===== config.mk =====
export PLATFORM = asap7
export DESIGN_NAME = mux8_rr_arbiter
export DESIGN_NICKNAME = d
export VERILOG_FILES = /design/src/rtl/mux_arb_pkg.sv /design/src/rtl/mux8_4bits.sv /design/src/rtl/mux8_rr_arbiter.sv
export SDC_FILE = /design/constraint.sdc
export NUM_CORES = 1
export LEC_CHECK = 0
export ABC_CLOCK_PERIOD_IN_PS = 810
export BUFFER_PORTS_ARGS = -buffer_cell BUFx2_ASAP7_75t_R
export CAP_MARGIN = 20
export CORE_MARGIN = 1
export CORE_UTILIZATION = 58
export CORNER = BC
export DETAILED_ROUTE_END_ITERATION = 8
export PLACE_DENSITY = 0.95
export SLEW_MARGIN = 20
export SYNTH_ARGS = -nofsm -noshare
export SYNTH_HDL_FRONTEND = slang
export SYNTH_HIERARCHICAL = 1
export SYNTH_MINIMUM_KEEP_SIZE = 0
export SYNTH_SLANG_ARGS = --single-unit

===== constraint.sdc =====
# times in ps, capacitances in fF
create_clock -name clk -period 810 [get_ports clk]
set_clock_uncertainty 20 [all_clocks]
set_input_delay 162 -clock clk [delete_from_list [all_inputs] [get_ports clk]]
set_output_delay 162 -clock clk [all_outputs]
set_load 1 [all_outputs]

===== src/rtl/mux_arb_pkg.sv =====
// Shared types and helpers for the 8-requester round-robin mux arbiter.
// Pick function scans from a start pointer; fixed priority reuses it with pointer 0.
package mux_arb_pkg;

    localparam int unsigned N_REQ  = 8;
    localparam int unsigned SEL_W  = 3;
    localparam int unsigned DATA_W = 4;

    typedef logic [SEL_W-1:0]  sel_t;
    typedef logic [DATA_W-1:0] data_t;

    typedef enum logic {
        IDLE = 1'b0,
        BUSY = 1'b1
    } arb_state_t;

    // First set bit of req scanning ptr, ptr+1, ... ptr+7 (mod 8).
    function automatic sel_t rr_pick(input logic [N_REQ-1:0] req, input sel_t ptr);
        sel_t pick;
        sel_t idx;
        pick = ptr;
        for (int i = int'(N_REQ) - 1; i >= 0; i--) begin
            idx = ptr + SEL_W'(i);
            if (req[idx]) begin
                pick = idx;
            end
        end
        return pick;
    endfunction

    function automatic logic [N_REQ-1:0] sel_onehot(input sel_t s);
        return N_REQ'(1) << s;
    endfunction

endpackage


===== src/rtl/mux8_4bits.sv =====
// Combinational 8-to-1 word mux shared by the arbiter's requesters.
module mux8_4bits #(
    parameter int unsigned DW = 4
) (
    input  logic [DW-1:0] D0,
    input  logic [DW-1:0] D1,
    input  logic [DW-1:0] D2,
    input  logic [DW-1:0] D3,
    input  logic [DW-1:0] D4,
    input  logic [DW-1:0] D5,
    input  logic [DW-1:0] D6,
    input  logic [DW-1:0] D7,
    input  logic [2:0]    sel,
    output logic [DW-1:0] Y
);

    always_comb begin
        Y = D0;
        case (sel)
            3'd0: Y = D0;
            3'd1: Y = D1;
            3'd2: Y = D2;
            3'd3: Y = D3;
            3'd4: Y = D4;
            3'd5: Y = D5;
            3'd6: Y = D6;
            3'd7: Y = D7;
            default: Y = D0;
        endcase
    end

endmodule


===== src/rtl/mux8_rr_arbiter.sv =====
// Round-robin arbiter owning a shared 8:1 mux; forwards the winner's word over valid/ready.
// Define MUX_ARB_FIXED_PRIO_EN for fixed lowest-index-wins priority instead of round-robin.
import mux_arb_pkg::*;

module mux8_rr_arbiter #(
    parameter int unsigned DW = 4
) (
    input  logic          clk,
    input  logic          rst_n,
    input  logic [7:0]    req,
    input  logic [DW-1:0] D0,
    input  logic [DW-1:0] D1,
    input  logic [DW-1:0] D2,
    input  logic [DW-1:0] D3,
    input  logic [DW-1:0] D4,
    input  logic [DW-1:0] D5,
    input  logic [DW-1:0] D6,
    input  logic [DW-1:0] D7,
    input  logic          out_ready,
    output logic          out_valid,
    output logic [DW-1:0] out_data,
    output logic [2:0]    sel,
    output logic [7:0]    grant,
    output logic [7:0]    ack
);

    arb_state_t       state_q;
    sel_t             sel_q;
    logic [DW-1:0]    out_data_q;
    logic             out_valid_q;
    logic [N_REQ-1:0] grant_q;

    sel_t             winner;
    sel_t             mux_sel;
    logic [DW-1:0]    mux_y;
    logic             xfer;

`ifdef MUX_ARB_FIXED_PRIO_EN
    assign winner = rr_pick(req, '0);
`else
    sel_t ptr_q;
    assign winner = rr_pick(req, ptr_q);
`endif

    // Mux follows the live winner while arbitrating, then the frozen grant.
    assign mux_sel = (state_q == IDLE) ? winner : sel_q;
    assign xfer    = out_valid_q & out_ready;

    mux8_4bits #(.DW(DW)) u_mux (
        .D0  (D0),
        .D1  (D1),
        .D2  (D2),
        .D3  (D3),
        .D4  (D4),
        .D5  (D5),
        .D6  (D6),
        .D7  (D7),
        .sel (mux_sel),
        .Y   (mux_y)
    );

    always_ff @(posedge clk or negedge rst_n) begin
        if (!rst_n) begin
            state_q     <= IDLE;
            sel_q       <= '0;
            out_data_q  <= '0;
            out_valid_q <= 1'b0;
            grant_q     <= '0;
`ifndef MUX_ARB_FIXED_PRIO_EN
            ptr_q       <= '0;
`endif
        end else begin
            case (state_q)
                IDLE: begin
                    if (|req) begin
                        sel_q       <= winner;
                        out_data_q  <= mux_y;
                        out_valid_q <= 1'b1;
                        grant_q     <= sel_onehot(winner);
                        state_q     <= BUSY;
                    end else begin
                        out_valid_q <= 1'b0;
                        grant_q     <= '0;
                    end
                end
                BUSY: begin
                    // Pointer only advances when the word is actually consumed.
                    if (xfer) begin
`ifndef MUX_ARB_FIXED_PRIO_EN
                        ptr_q       <= sel_q + SEL_W'(1);
`endif
                        out_valid_q <= 1'b0;
                        grant_q     <= '0;
                        state_q     <= IDLE;
                    end
                end
                default: state_q <= IDLE;
            endcase
        end
    end

    always_comb begin
        ack = '0;
        if (xfer) begin
            ack = sel_onehot(sel_q);
        end
    end

    assign out_valid = out_valid_q;
    assign out_data  = out_data_q;
    assign sel       = sel_q;
    assign grant     = grant_q;

endmodule


# After elaboration in Yosys (flattened, before gate mapping)
# Index checks and enable logic that the tools add are counted.
[totals]
regBits = 20
elab_cells = 73
[classes]
addsub = 8
magnitude_cmp = 8
n_eq_ne = 8
n_shift = 2
mux = 35
bitwise = 2
reduce_logical = 4
[ops]
columns = ["op", "n"]
rows = [
  ["$lt A3 B4 Y1 const B", 8],
  ["$pmux W4 S8", 1],
  ["$mux W3", 9],
  ["$bmux W1 S3", 8],
  ["$mux W8", 3],
  ["$pmux W8 S2", 1],
  ["$shl A1 B3 Y8 const A", 2],
  ["$add A3 B3 Y3 const B", 4],
  ["$eq A3 B3 Y1 const B", 4],
  ["$mux W1", 11],
  ["$reduce_or A8 Y1", 1],
  ["$add A3 B1 Y3 const B", 2],
  ["$add A3 B2 Y3 const B", 2],
  ["$eq A3 B2 Y1 const B", 2],
  ["$pmux W1 S2", 2],
  ["$reduce_and A2 Y1", 2],
  ["$eq A3 B1 Y1 const B", 1],
  ["$logic_not A3 Y1", 1],
  ["$ne A2 B1 Y1 const B", 1],
  ["$and A1 B1 Y1", 1],
  ["$not A1 Y1", 1],
]

# Logic depth before layout (Yosys ltp)
# Gate-level depths: netlist of run 1.
[logic_depth]
word_depth = 14
depth_mapped = 16
ltp_nobuf = 14

# By module
# The synthesis of run 1 kept the hierarchy.
[modules_own_cells]
columns = ["module", "n_inst", "cells_each", "area_per_inst_um2", "seq_area_each_um2"]
rows = [
  ["mux8_rr_arbiter", 1, 221, 26.711, 7.582],
  ["mux8_4bits", 1, 48, 4.782, 0.000],
]

# Worst setup path before layout of run 1
# No wires, ideal clock.
[synth_timing]
path_kind = "input -> register"
start = "input port req[0]"
end = "register out_data_q[2], in the netlist out_data[2]"
setup_ps = 5.4
arrival_ps = 435.1
setup_slack_ps = 349.5
path_stages = 15
n_path_buf = 1
cell_sequence = "NAND2x1 -> OA211x2 -> OR3x1 -> AND5x1 -> AO32x1 -> OR3x1 -> AO21x2 -> NAND2x1 -> OA21x2 -> BUFx6f -> INVx2 -> AND2x4 -> AO22x1 -> AO221x2 -> AO21x1"
[synth_between]
elab_chain_cells = 13
word_cells_on_any_way = 36
classes_between = "eq/ne (7); mux (26); reduce/logical (3)"
[synth_lines]
columns = ["item", "line", "rtl"]
rows = [
  ["start: declaration", "mux8_rr_arbiter.sv:10", "input logic [7:0] req,"],
  ["$bmux W1 S3", "mux_arb_pkg.sv:24", "if (req[idx]) begin"],
  ["$mux W1 (not written as such)", "mux_arb_pkg.sv:24", ""],
  ["$mux W3 (7 in a row)", "mux_arb_pkg.sv:24", ""],
  ["$mux W3 *", "mux_arb_pkg.sv:24", ""],
  ["$mux W3 *", "mux8_rr_arbiter.sv:46", "assign mux_sel = (state_q == IDLE) ? winner : sel_q;"],
  ["net mux_sel[1]", "mux8_rr_arbiter.sv:34", "sel_t mux_sel;"],
  ["$eq A3 B3 Y1, or another cell as far along", "mux8_4bits.sv:19", "case (sel)"],
  ["$pmux W4 S8 *", "mux8_4bits.sv:19", ""],
  ["net mux_y[2]", "mux8_rr_arbiter.sv:35", "logic [DW-1:0] mux_y;"],
  ["end signal: assignment", "mux8_rr_arbiter.sv:77", "out_data_q <= mux_y;"],
  ["end: declaration", "mux8_rr_arbiter.sv:29", "logic [DW-1:0] out_data_q;"],
]
# The timed path passes the listed nets; every way through them passes the cells marked *. The select of a mux whose other input is x is not followed.
# A chain may end at the register's enable or synchronous reset.

# Final worst setup path of run 1
[layout_timing]
start = "register ptr_q[1]"
end = "register out_data_q[1], in the netlist out_data[1]"
[layout_between]
elab_chain_cells = 14
word_cells_on_any_way = 41
classes_between = "add/sub (7); eq/ne (7); mux (26); reduce/logical (1)"
[layout_lines]
columns = ["item", "line", "rtl"]
rows = [
  ["start: declaration", "mux8_rr_arbiter.sv:41", "sel_t ptr_q;"],
  ["start signal: assignment", "mux8_rr_arbiter.sv:90", "ptr_q <= sel_q + SEL_W'(1);"],
  ["$add A3 B3 Y3", "mux_arb_pkg.sv:23", "idx = ptr + SEL_W'(i);"],
  ["$bmux W1 S3", "mux_arb_pkg.sv:24", ""],
  ["$mux W1 (not written as such)", "mux_arb_pkg.sv:24", ""],
  ["$mux W3 (7 in a row)", "mux_arb_pkg.sv:24", ""],
  ["$mux W3 *", "mux_arb_pkg.sv:24", ""],
  ["$mux W3 *", "mux8_rr_arbiter.sv:46", ""],
  ["net mux_sel[1]", "mux8_rr_arbiter.sv:34", ""],
  ["$eq A3 B3 Y1, or another cell as far along", "mux8_4bits.sv:19", ""],
  ["$pmux W4 S8 *", "mux8_4bits.sv:19", ""],
  ["net mux_y[1]", "mux8_rr_arbiter.sv:35", ""],
]
# Marks and branches as above.

==> summary.md, run 1 <==
| Metric | Value |
|---|---|
| Data arrival at the endpoint of the critical path | `496 ps` |
| Min-delay src | `grant[7]` |
| Number of stages on the worst hold path | `1` |
| Synth Warn # | `33` |
| Sinks on the clock net | `20` |
| Area used by sequential logic in the layout | `7.582 µm²` |
| Crit path from | `ptr_q[1]` |
| Net count of the finished layout | `388` |
| GRT Resource Usage Total | `9.587%` |
| Estimated wirelength of the detail-placed design | `around 560 µm` |
| Final-report hold violation count | `0` |
| Period minus WS final | `485.6 ps` |
| Number of different library cells in the post-synthesis netlist | `38` |
| Critical Path Most Common Cell | `OR3x1_ASAP7_75t_R` |
| Endpoint kind of the worst setup timing path | `register` |
| Summed instance area of the synthesized netlist | `31.49 µm²` |
| Worst R2R End | `out_data[1]` |
| Pin count of the biggest net entering global routing | `41` |
| Via count of the first global-routing pass | `2525` |
| RSZ-0062 raised after global routing | `false` |
| Category of the critical setup timing path | `reg -> reg` |
| Avg Synthesized Cell Area | `approximately 0.12 µm²` |
| Cell depth of the worst setup path | `14` |
| Worst-Skew Late Latency | `33 ps` |
| Per-cell routed wire length | `1.724 µm` |
| Transition time of the tightest slew-check pin | `226.3 ps` |
| Vertical extent of the die | `9.368 µm` |
| Placer Congestion | `0.5366` |
| Critical Path Source Type | `register` |
| Hold crit path type | `reg -> reg` |
| Sequential fraction of the synthesis area | `between 20% and 30%` |
| Layout overhead on the synthesized area | `19.21%` |
| Most instantiated cells after synthesis | `INVx1_ASAP7_75t_R, AO21x1_ASAP7_75t_R, AND2x2_ASAP7_75t_R` |
| Setup slack, reg-to-reg | `324 ps` |
| Wire length of the first global-routing pass | `1106 µm` |
| Number of antenna repair diodes | `0` |
| Cells after Synth | `269` |
| M4 Use GR | `under 10%` |
| Crit path buffers/inverters | `1` |
| Leading area contributor after synthesis | `DFFASRHQNx1_ASAP7_75t_R` |
| Post-CTS resize count | `0` |
| Largest delay share family, worst path | `simple AND/OR/NAND/NOR gates` |
| Count of buffers added by post-CTS timing repair for setup | `0` |
| Register bit count reported by yosys | `20` |
| Crit-path max FO | `40` |
| Die Footprint | `87.76 µm²` |
| ANT nets after route | `0` |
| Total wire length | `681 µm` |
| Most Used Layer, Global Route | `M3` |
| Core Footprint | `51.18 µm²` |
| Initial Util | `roughly three fifths` |
| Synth async-reset ratio | `100.0%` |
| Proportion of layout cells with a drive suffix above 1 | `43.73%` |
| Reg2Reg Launch Point | `ptr_q[1]` |
| H-tree levels | `1` |
| Run status | `completed` |
| Largest buffer count on any clock path | `2` |
| Cell with the most instances after synthesis | `INVx1_ASAP7_75t_R` |
| Number of vias in the routed layout | `2683` |
| Total of buffers placed on input and output ports | `66` |
| Number of search-and-repair iterations in the first detailed-routing pass | `3` |
| Area of the multi-input gates | `21.01 µm²` |
| Reg clk slew, reported paths | `23 ps` |
| Max Clock Freq | `2.059 GHz` |
| Cells along the critical path | `NOR2x1 > XNOR2x2 > OR3x1 > AND5x1 > AO32x1 > OR3x1 > AO21x2 > NAND2x1 > OA21x2 > INVx2 > AND2x4 > AO22x1 > AO221x2 > AO21x1` |
| Routed vias/inst | `~6.8` |
| Max incr delay on CP | `134 ps` |
| Capturing instance or port of the critical path | `out_data[1]` |
| Number of cells on the worst reg-to-reg path | `14` |
| M2 Track Usage GR | `20.20%` |
| Crit share post-route | `59.96%` |
| Number of core rows | `26` |
| Fillers | `approximately 280` |
| Largest cells by area after synthesis | `DFFASRHQNx1_ASAP7_75t_R, AO21x1_ASAP7_75t_R, AND2x2_ASAP7_75t_R` |
| Max-cap check violation count | `0` |
| Number of clock buffers inserted by TritonCTS | `3` |
| DR DRC count | `0` |
| Root Buffer Master | `BUFx2_ASAP7_75t_R` |
| I/O pin total | `67` |
| Total negative slack for setup checks | `0 ps` |
| Worst hold slack | `around 19 ps` |
| Final count of pins violating max slew | `0` |
| Worst relative slew slack | `29.28%` |
| Global route total overflow | `0` |
| M3 track utilization from global routing | `20.27%` |
| Worst endpoint required time | `about 800 ps` |
| Die Span X | `9.368 µm` |
| Iteration-0 DRC count of the detailed router | `slightly above 70` |
| Number of failing setup endpoints in the final timing report | `0` |
| Top cell type's share of synthesized area | `about a quarter` |
| CTS tree | `built` |
| Master of the slowest instance on the critical path | `DFFASRHQNx1_ASAP7_75t_R` |
| Most instantiated flip-flop cell in the synthesis netlist | `DFFASRHQNx1_ASAP7_75t_R` |
| CTS Hold Buffers Added | `0` |
[cells by family after synthesis]
family	synth area share (%)
compound gates	32.36
xor+xnor	5.139
buf+inv	9.074
flops	24.07
other cells	0.1389
simple gates	29.21
[state kept, by name, summed over array words and instances, names as in the netlist]
register / flops
grant: 8
state_q: 1
ptr_q: 3
sel: 3
out_valid: 1
out_data: 4
[per-layer routing]
layer / part of all wire, % / wire (µm)
M7: 0 / 0
M6: 0 / 0
M5: 4.1 / 28
M4: 12 / 83
M3: 51 / 345
M2: 33 / 225
[worst min-delay path by stage]
stage and endpoint:
6_report grant[7], 5_1_grt grant[7], 4_1_cts grant[7], 3_5_place_dp grant[2], 3_3_place_gp grant[2], 2_1_floorplan grant[6]
[worst register-to-register path, stage by stage, from the launching register on]
cell and delay (ps):
DFFASRHQNx1_ASAP7_75t_R 134, NOR2x1_ASAP7_75t_R 48, XNOR2x2_ASAP7_75t_R 27, OR3x1_ASAP7_75t_R 27
AND5x1_ASAP7_75t_R 22, AO32x1_ASAP7_75t_R 22, OR3x1_ASAP7_75t_R 21, AO21x2_ASAP7_75t_R 25
NAND2x1_ASAP7_75t_R 11, OA21x2_ASAP7_75t_R 28, INVx2_ASAP7_75t_R 19, AND2x4_ASAP7_75t_R 20
AO22x1_ASAP7_75t_R 18, AO221x2_ASAP7_75t_R 25, AO21x1_ASAP7_75t_R 16
[layout by cell type (no fill, tap or decap)]
cell / synthesis / layout
NOR2x1_ASAP7_75t_R: 11 / 11
INVx1_ASAP7_75t_R: 31 / 31
XOR2x2_ASAP7_75t_R: 2 / 2
OA21x2_ASAP7_75t_R: 12 / 12
OAI21x1_ASAP7_75t_R: 4 / 4
OR3x2_ASAP7_75t_R: 1 / 1
OA22x2_ASAP7_75t_R: 1 / 1
TIEHIx1_ASAP7_75t_R: 1 / 20
AND3x1_ASAP7_75t_R: 7 / 7
BUFx2_ASAP7_75t_R: 7 / 69
AO21x1_ASAP7_75t_R: 30 / 30
OR3x1_ASAP7_75t_R: 14 / 14
AND5x1_ASAP7_75t_R: 2 / 2
AO22x1_ASAP7_75t_R: 5 / 5
NAND2x1_ASAP7_75t_R: 25 / 25
DFFASRHQNx1_ASAP7_75t_R: 20 / 20
AND2x2_ASAP7_75t_R: 28 / 28
XNOR2x2_ASAP7_75t_R: 7 / 7
AO21x2_ASAP7_75t_R: 1 / 1
XNOR2x1_ASAP7_75t_R: 1 / 1
OA211x2_ASAP7_75t_R: 15 / 15
AO221x2_ASAP7_75t_R: 4 / 4
AOI211x1_ASAP7_75t_R: 1 / 1
OA31x2_ASAP7_75t_R: 1 / 1
OR2x2_ASAP7_75t_R: 4 / 4
AOI21x1_ASAP7_75t_R: 2 / 2
AO32x1_ASAP7_75t_R: 1 / 1
OAI22x1_ASAP7_75t_R: 9 / 9
AO221x1_ASAP7_75t_R: 2 / 2
OR4x1_ASAP7_75t_R: 2 / 2
AND4x1_ASAP7_75t_R: 4 / 4
AND2x4_ASAP7_75t_R: 1 / 1
INVx2_ASAP7_75t_R: 3 / 3
NOR3x1_ASAP7_75t_R: 2 / 2
OA221x2_ASAP7_75t_R: 1 / 1
[cell type report]
type	instances	share of cell area, %
multi-input combinational	200	55.96
sequential	20	20.19
timing repair buffer	66	12.82
inverter	34	4.078
tap	52	4.039
tie	20	2.330
clock buffer	3	0.5825
[through the flow]
stage	utilization, %	instance area (µm²)	setup WS, ps	std cells
after CTS	73.36	37.54	332.6	395
after floorplan	-	32.32	349.5	288
after detailed placement	72.93	37.32	308.4	392
after global routing	73.36	37.54	311.9	395
after global placement	72.93	37.32	311.8	392
final	73.36	37.54	324.4	395
Power of run 1 is not shown: default switching activity piles up to over one toggle a cycle in this logic, so the estimate is an artifact.
==> run 2, diff against run 1 <==
--- a/config.mk
+++ b/config.mk
@@ -5,14 +5,14 @@
 export SDC_FILE = /design/constraint.sdc
 export NUM_CORES = 1
 export LEC_CHECK = 0
-export ABC_CLOCK_PERIOD_IN_PS = 810
+export ABC_CLOCK_PERIOD_IN_PS = 480
 export BUFFER_PORTS_ARGS = -buffer_cell BUFx2_ASAP7_75t_R
 export CAP_MARGIN = 20
 export CORE_MARGIN = 1
-export CORE_UTILIZATION = 58
+export CORE_UTILIZATION = 54
 export CORNER = BC
 export DETAILED_ROUTE_END_ITERATION = 8
-export PLACE_DENSITY = 0.95
+export PLACE_DENSITY = 0.93
 export SLEW_MARGIN = 20
 export SYNTH_ARGS = -nofsm -noshare
 export SYNTH_HDL_FRONTEND = slang
==> constraint.sdc (replaced) <==
# times in ps, capacitances in fF
create_clock -name clk -period 480 [get_ports clk]
set_clock_uncertainty 20 [all_clocks]
set_input_delay 96 -clock clk [delete_from_list [all_inputs] [get_ports clk]]
set_output_delay 96 -clock clk [all_outputs]
set_load 1 [all_outputs]
==> run 2 against run 1 <==
Fmax rose by 16%. Routed wire length increased by 2.6%. Critical path depth rose by 1. Count of clock-buffer cells in the layout stayed put. Register-to-register slack worse by 260 ps. Via count up 4.0%. Non-clock buffer count grew 2. Hold slack worse by 0.12 ps. Critical path type unchanged.
==> summary.md, run 2 (synthesized netlist as in run 1, its figures left out) <==
| Metric | Value |
|---|---|
| Run status | `completed` |
| Period minus WS final | `417.1 ps (-68.53 ps)` |
| Reg2Reg Launch Point | `ptr_q[1]` |
| Number of core rows | `27 (+3.8%)` |
| Category of the critical setup timing path | `reg -> reg` |
| M3 layer wire length in the routed design | `341 µm (-1.2%)` |
| Layout overhead on the synthesized area | `20.18%` |
| Number of placed cells counting well taps | `396 (+1.0%)` |
| Number of search-and-repair iterations in the first detailed-routing pass | `5 (+2)` |
| Number of clock buffers inserted by TritonCTS | `3 (unchanged)` |
| Die Span X | `9.636 µm (+2.9%)` |
| Estimated wirelength of the detail-placed design | `575.7 µm (+3.6%)` |
| Max Clock Freq | `2.397 GHz (+16%)` |
| Proportion of layout cells with a drive suffix above 1 | `44.22% (+0.49 points)` |
| Net count of the finished layout | `390 (+0.52%)` |
| Wire length of the first global-routing pass | `1120 µm (+1.3%)` |
| CTS Hold Buffers Added | `0 (unchanged)` |
| Worst R2R End | `out_data[2]` |
| Number of cells on the worst reg-to-reg path | `15 (+1)` |
| Reg clk slew, reported paths | `27 ps (+4 ps)` |
| Die Footprint | `92.85 µm² (+5.8%)` |
| Top layer in use | `M5` |
| Min-delay src | `grant[0]` |
| Endpoint kind of the worst setup timing path | `register` |
| Per-cell routed wire length | `1.748 µm (+1.4%)` |
| Total of buffers placed on input and output ports | `66 (unchanged)` |
| Hold-critical path endpoint | `grant[0]` |
| Routed vias/inst | `6.973 (+2.7%)` |
| Number of stages on the worst hold path | `1 (unchanged)` |
| Worst endpoint required time | `493 ps (-327 ps)` |
| Detailed-routing wirelength on M2 | `217 µm (-3.6%)` |
| Crit-path max FO | `40 (unchanged)` |
| Final-report hold violation count | `0 (unchanged)` |
| Vertical extent of the die | `9.636 µm (+2.9%)` |
| Initial Util | `57.14% (-4.4 points)` |
| Crit share post-route | `86.90% (+27 points)` |
| GRT Resource Usage Total | `9.371% (-0.22 points)` |
| Placer Congestion | `0.5482 (+2.2%)` |
| Number of failing setup endpoints in the final timing report | `0 (unchanged)` |
| Root Buffer Master | `BUFx2_ASAP7_75t_R` |
| Data arrival at the endpoint of the critical path | `430 ps (-66 ps)` |
| M4 wire length | `107 µm (+29%)` |
| Total wire length | `699 µm (+2.6%)` |
| Sinks on the clock net | `20 (unchanged)` |
| Number of vias in the routed layout | `2789 (+4.0%)` |
| Worst-Skew Late Latency | `35 ps (+2 ps)` |
| H-tree levels | `1 (unchanged)` |
| Post-CTS resize count | `0 (unchanged)` |
| Worst relative slew slack | `71.75% (+42 points)` |
| Core Footprint | `55.11 µm² (+7.7%)` |
| RSZ-0062 raised after global routing | `false` |
| Setup slack, reg-to-reg | `63 ps (-261 ps)` |
| ANT nets after route | `0 (unchanged)` |
| Leading cell types in the layout, fill and taps excluded | `BUFx2_ASAP7_75t_R, INVx1_ASAP7_75t_R, AO21x1_ASAP7_75t_R, AND2x2_ASAP7_75t_R, NAND2x1_ASAP7_75t_R` |
| CTS tree | `built` |
| Largest buffer count on any clock path | `2 (unchanged)` |
| Global route total overflow | `0 (unchanged)` |
| Max-cap check violation count | `0 (unchanged)` |
| DR DRC count | `0 (unchanged)` |
| Largest register FFs | `8 (unchanged)` |
| Via count of the first global-routing pass | `2520 (-0.20%)` |
| Final count of pins violating max slew | `0 (unchanged)` |
| Leading cell type in the layout, fill and taps excluded | `BUFx2_ASAP7_75t_R` |
| Fillers | `282 (unchanged)` |
| Iteration-0 DRC count of the detailed router | `65 (-9.7%)` |
| Number of cells in the finished layout apart from fillers | `400 (+1.3%)` |
| Number of antenna repair diodes | `0 (unchanged)` |
| Critical Path Source Type | `register` |
| Total negative slack for setup checks | `0 ps (unchanged)` |
| Hold crit path type | `reg -> reg` |
| Pin count of the biggest net entering global routing | `41 (unchanged)` |
| Transition time of the tightest slew-check pin | `90.41 ps (-135.9 ps)` |
| I/O pin total | `67 (unchanged)` |
| Count of buffers added by post-CTS timing repair for setup | `0 (unchanged)` |
| Pre-CTS setup slack | `52.50 ps (-255.9 ps)` |
| Worst hold slack | `18.85 ps (-0.1207 ps)` |
| Final critical-path setup slack | `62.89 ps (-261.5 ps)` |
==> run 2: changes by cell type in the layout (fill, tap and decap cells not counted) <==
cell,change
BUFx3_ASAP7_75t_R,+2
INVx3_ASAP7_75t_R,+1
==> run 2: per-layer routing <==
metal  track usage, %  vias up
M6                  0        0
M5              2.602        0
M3              19.41      215
M7                  0        -
M4              3.942       38
M1                  -     1068
M2              19.60     1468
==> run 2: worst max-delay path, stage by stage (launching register included) <==
cell and delay [ps]:
DFFASRHQNx1_ASAP7_75t_R 43, BUFx3_ASAP7_75t_R 39, NAND2x1_ASAP7_75t_R 14, OA211x2_ASAP7_75t_R 31, OR3x1_ASAP7_75t_R 28, AND5x1_ASAP7_75t_R 22, AO32x1_ASAP7_75t_R 22, OR3x1_ASAP7_75t_R 21
AO21x2_ASAP7_75t_R 26, NAND2x1_ASAP7_75t_R 12, OA21x2_ASAP7_75t_R 28, INVx2_ASAP7_75t_R 17, AND2x4_ASAP7_75t_R 20, AO22x1_ASAP7_75t_R 18, AO221x2_ASAP7_75t_R 25, AO21x1_ASAP7_75t_R 16
==> run 2: worst max path at each step <==
stage,cells past startpoint,endpoint,startpoint
global placement,15,out_data[2],req[6]
global route,15,out_data[2],ptr_q[1]
floorplan,15,out_data[2],req[0]
detailed placement,15,out_data[2],req[6]
CTS,15,out_data[2],ptr_q[1]
finish,15,out_data[2],ptr_q[1]
==> run 2: per-stage QoR <==
step	utilization (%)	cell area [µm²]
finish	68.68	37.85
global route	68.68	37.85
CTS	68.68	37.85
detailed placement	68.15	37.56
global placement	68.15	37.56
floorplan	-	32.32
==> run 2: area by class of cell <==
cell class                 count  area [µm²]  area share, %
multi-input combinational    200       21.01          55.51
sequential                    20       7.582          20.03
timing repair buffer          68       4.986          13.17
tap                           54       1.575          4.160
inverter                      34       1.531          4.045
tie                           20      0.8748          2.311
clock buffer                   3      0.2187         0.5778
clock inverter                 1     0.07290         0.1926
Power of run 2 is left out for the same reason.
==> run 3, diff against run 2 <==
--- a/config.mk
+++ b/config.mk
@@ -5,14 +5,15 @@
 export SDC_FILE = /design/constraint.sdc
 export NUM_CORES = 1
 export LEC_CHECK = 0
+export ABC_AREA = 1
 export ABC_CLOCK_PERIOD_IN_PS = 480
 export BUFFER_PORTS_ARGS = -buffer_cell BUFx2_ASAP7_75t_R
 export CAP_MARGIN = 20
 export CORE_MARGIN = 1
-export CORE_UTILIZATION = 54
+export CORE_UTILIZATION = 56
 export CORNER = BC
 export DETAILED_ROUTE_END_ITERATION = 8
-export PLACE_DENSITY = 0.93
+export PLACE_DENSITY = 0.83
 export SLEW_MARGIN = 20
 export SYNTH_ARGS = -nofsm -noshare
 export SYNTH_HDL_FRONTEND = slang
==> run 3 against run 2 <==
Sequential share of layout area down 2.8 points. Routed wire length up 1.4%. Critical endpoint is now out_data[0]. Critical path type unchanged. Fmax down 3.8%. Worst setup slack worse by 17 ps. Synthesized area up 19%. Final area up 16%. Non-clock buffer count up 1. Final cell count up 16%.
==> summary.md, run 3 <==
| Metric | Value |
|---|---|
| Final count of pins violating max slew | `0 (unchanged)` |
| H-tree levels | `1 (unchanged)` |
| Initial Util | `56.78% (-0.37 points)` |
| Core Footprint | `66.05 µm² (+20%)` |
| Number of clock buffers inserted by TritonCTS | `3 (unchanged)` |
| Post-layout utilization of the core | `66.76% (-1.9 points)` |
| Number of different library cells in the post-synthesis netlist | `30 (-21%)` |
| Die Footprint | `103.7 µm² (+12%)` |
| Per-cell routed wire length | `1.535 µm (-12%)` |
| Cells after Synth | `320 (+19%)` |
| Top cell type's share of synthesized area | `20.22% (-3.9 points)` |
| Sequential Power Share | `34.6%` |
| Cells along the critical path | `BUFx3 > INVx4 > NAND2x1 > NAND2x2 > NAND2x2 > NAND2x2 > NAND2x1 > AND2x4 > OA21x2 > OAI21x1 > AOI21x1 > OAI21x1 > NAND2x1 > NOR2x1 > AO21x2 > NOR2x2 > NAND3x1 > NAND2x1 > NOR2x1 > NAND2x2 > AND3x1 > AO21x1` |
| Largest cells by area after synthesis | `DFFASRHQNx1_ASAP7_75t_R, NAND2x1_ASAP7_75t_R, NAND3x1_ASAP7_75t_R` |
| Register bit count reported by yosys | `20 (unchanged)` |
| Sequential fraction of the synthesis area | `20.22% (-3.9 points)` |
| Gate power share | `31.7%` |
| Transition time of the tightest slew-check pin | `78.92 ps (-11.50 ps)` |
| RSZ-0062 raised after global routing | `false` |
| Synth Warn # | `33 (unchanged)` |
| Proportion of layout cells with a drive suffix above 1 | `32.34% (-12 points)` |
| Worst IR drop on VDD | `0.7032 mV` |
| CTS Hold Buffers Added | `0 (unchanged)` |
| Total wire length | `709 µm (+1.4%)` |
| Most instantiated flip-flop cell in the synthesis netlist | `DFFASRHQNx1_ASAP7_75t_R` |
| Category of the critical setup timing path | `reg -> reg` |
| Switching power | `0.00004013 W` |
| Estimated wirelength of the detail-placed design | `620.9 µm (+7.9%)` |
| Endpoint kind of the worst setup timing path | `register` |
| Data arrival at the endpoint of the critical path | `436 ps (+6 ps)` |
| Layout overhead on the synthesized area | `17.57%` |
| Number of failing setup endpoints in the final timing report | `0 (unchanged)` |
| Crit-path max FO | `19 (-53%)` |
| Post-CTS resize count | `0 (unchanged)` |
| Fillers | `388 (+38%)` |
| Overall Power | `0.0001109 W` |
| Placer Congestion | `0.5641 (+2.9%)` |
| DR DRC count | `0 (unchanged)` |
| Largest buffer count on any clock path | `2 (unchanged)` |
| Worst endpoint required time | `482 ps (-11 ps)` |
| Net count of the finished layout | `446 (+14%)` |
| Worst hold slack | `28.23 ps (+9.379 ps)` |
| Worst relative slew slack | `75.34% (+3.6 points)` |
| Master of the slowest instance on the critical path | `DFFASRHQNx1_ASAP7_75t_R` |
| Number of search-and-repair iterations in the first detailed-routing pass | `4 (-1)` |
| Number of antenna repair diodes | `0 (unchanged)` |
| Switching share of power | `36.20%` |
| Leading area contributor after synthesis | `DFFASRHQNx1_ASAP7_75t_R` |
| Leading cell type in the layout, fill and taps excluded | `BUFx2_ASAP7_75t_R` |
| Sinks on the clock net | `20 (unchanged)` |
| Root Buffer Master | `BUFx2_ASAP7_75t_R` |
| Hold crit path type | `reg -> reg` |
| Number of cells in the finished layout apart from fillers | `462 (+16%)` |
| I/O pin total | `67 (unchanged)` |
| Routed vias/inst | `6.043 (-13%)` |
| CTS tree | `built` |
| GRT Resource Usage Total | `8.862% (-0.51 points)` |
| Period minus WS final | `433.7 ps (+16.59 ps)` |
| Run status | `completed` |
| Iteration-0 DRC count of the detailed router | `25 (-62%)` |
| Pwr Density | `between 2000 and 3000 nW/µm²` |
| Vertical extent of the die | `10.18 µm (+5.7%)` |
| Count of buffers added by post-CTS timing repair for setup | `0 (unchanged)` |
| Die Span X | `10.18 µm (+5.7%)` |
| Synth async-reset ratio | `100.0% (unchanged)` |
| Via count of the first global-routing pass | `2815 (+12%)` |
| Worst-Skew Late Latency | `35 ps (about the same)` |
| Largest register FFs | `8 (unchanged)` |
| Critical Path Source Type | `register` |
| Crit share post-route | `90.35% (+3.5 points)` |
| Cell-internal power | `0.00007070 W` |
| Leading cell types in the layout, fill and taps excluded | `BUFx2_ASAP7_75t_R, NAND2x1_ASAP7_75t_R, INVx1_ASAP7_75t_R, OAI21x1_ASAP7_75t_R, NAND3x1_ASAP7_75t_R` |
| Total of buffers placed on input and output ports | `66 (unchanged)` |
| Max-cap check violation count | `0 (unchanged)` |
| Max incr delay on CP | `42 ps (about the same)` |
| Most instantiated cells after synthesis | `NAND2x1_ASAP7_75t_R, INVx1_ASAP7_75t_R, OAI21x1_ASAP7_75t_R` |
| Wire length of the first global-routing pass | `1196 µm (+6.8%)` |
| Summed instance area of the synthesized netlist | `37.50 µm² (+19%)` |
| Cell with the most instances after synthesis | `NAND2x1_ASAP7_75t_R` |
| Total negative slack for setup checks | `0 ps (unchanged)` |
| Number of vias in the routed layout | `2792 (+0.11%)` |
| Number of core rows | `30 (+11%)` |
| Max Clock Freq | `2.306 GHz (-3.8%)` |
| Reg clk slew, reported paths | `25 ps (-2 ps)` |
| Pin count of the biggest net entering global routing | `21 (-49%)` |
| Avg Synthesized Cell Area | `0.1172 µm² (about the same)` |
| ANT nets after route | `0 (unchanged)` |
| Clock network fraction of design power | `roughly a third` |
| Final-report hold violation count | `0 (unchanged)` |
| Global route total overflow | `0 (unchanged)` |
| Number of placed cells counting well taps | `458 (+16%)` |
| Leakage power | `roughly 28 nW` |
-- run 3: cell types whose count changed after synthesis, sizes merged, moves of 16 or more --
cell | before | now
NOR2 | 11 | 30
NAND2 | 25 | 79
OAI21 | 4 | 28
NAND3 | 0 | 24
INV | 34 | 50
AOI21 | 2 | 18
-- run 3: power groups by stage --
stage	combinational, W	clock (W)	sequential, W
floorplan	0.0000227	0	0.0000397
global placement	0.0000348	0	0.0000397
detailed placement	0.0000352	0	0.0000397
CTS	0.0000352	0.0000373	0.0000384
global route	0.0000370	0.0000392	0.0000384
finish	0.0000352	0.0000373	0.0000384
-- run 3: final timing paths --
check                            start           to  slack [ps]  cells after the start
setup / recovery              ptr_q[0]  out_data[0]          46                     22
setup reg to reg              ptr_q[0]  out_data[0]          46                     22
min in group asynchronous        rst_n  out_data[0]          45                      1
max in group asynchronous        rst_n     grant[7]         379                      1
hold reg to reg            out_data[2]  out_data[2]          28                      2
hold / removal             out_data[2]  out_data[2]          28                      2
-- run 3: area by class of cell --
type	count	area (µm²)	share of cell area, %
tap	60	1.750	3.968
sequential	20	7.582	17.20
multi-input combinational	239	25.91	58.76
inverter	50	2.508	5.688
clock buffer	4	0.3937	0.8929
timing repair buffer	69	5.074	11.51
tie	20	0.8748	1.984
-- run 3: cell families (layout without fill, tap and decap cells) --
logic type | Yosys count | after routing | synth area share (%)
other | 1 | 20 | 0.1166
AND/OR/NAND/NOR | 162 | 162 | 46.31
flip-flops | 20 | 20 | 20.22
buffers and inverters | 60 | 123 | 10.58
AO/OA/AOI/OAI | 72 | 72 | 20.61
XOR/XNOR | 5 | 5 | 2.177
-- run 3: per-stage QoR --
stage          worst slack, ps  instance area, µm²
2_1_floorplan            75.39               38.33
3_3_place_gp             40.68               43.70
3_5_place_dp             37.39               43.70
4_1_cts                  45.43               44.09
5_1_grt                  28.07               44.09
6_report                 46.30               44.09
-- run 3: routing by layer --
layer	wire, µm	vias up	GRT usage, %	share of wire (%)
M7	0	-	0	0
M6	0	0	0	0
M5	35	0	3.149	4.9
M4	71	42	1.613	10
M3	369	146	19.47	52
M2	233	1450	18.56	33
M1	-	1154	-	-
-- run 3: worst max-delay path, delay by kind of cell (launching register included) --
| kind | cells | cell delay (ps) |
|---|---|---|
| AND/OR/NAND/NOR | 14 | 198 |
| buffers and inverters | 2 | 54 |
| AO/OA/AOI/OAI | 6 | 95 |
| flip-flops | 1 | 42 |
No activity file was read; power rests on OpenSTA's default activity.
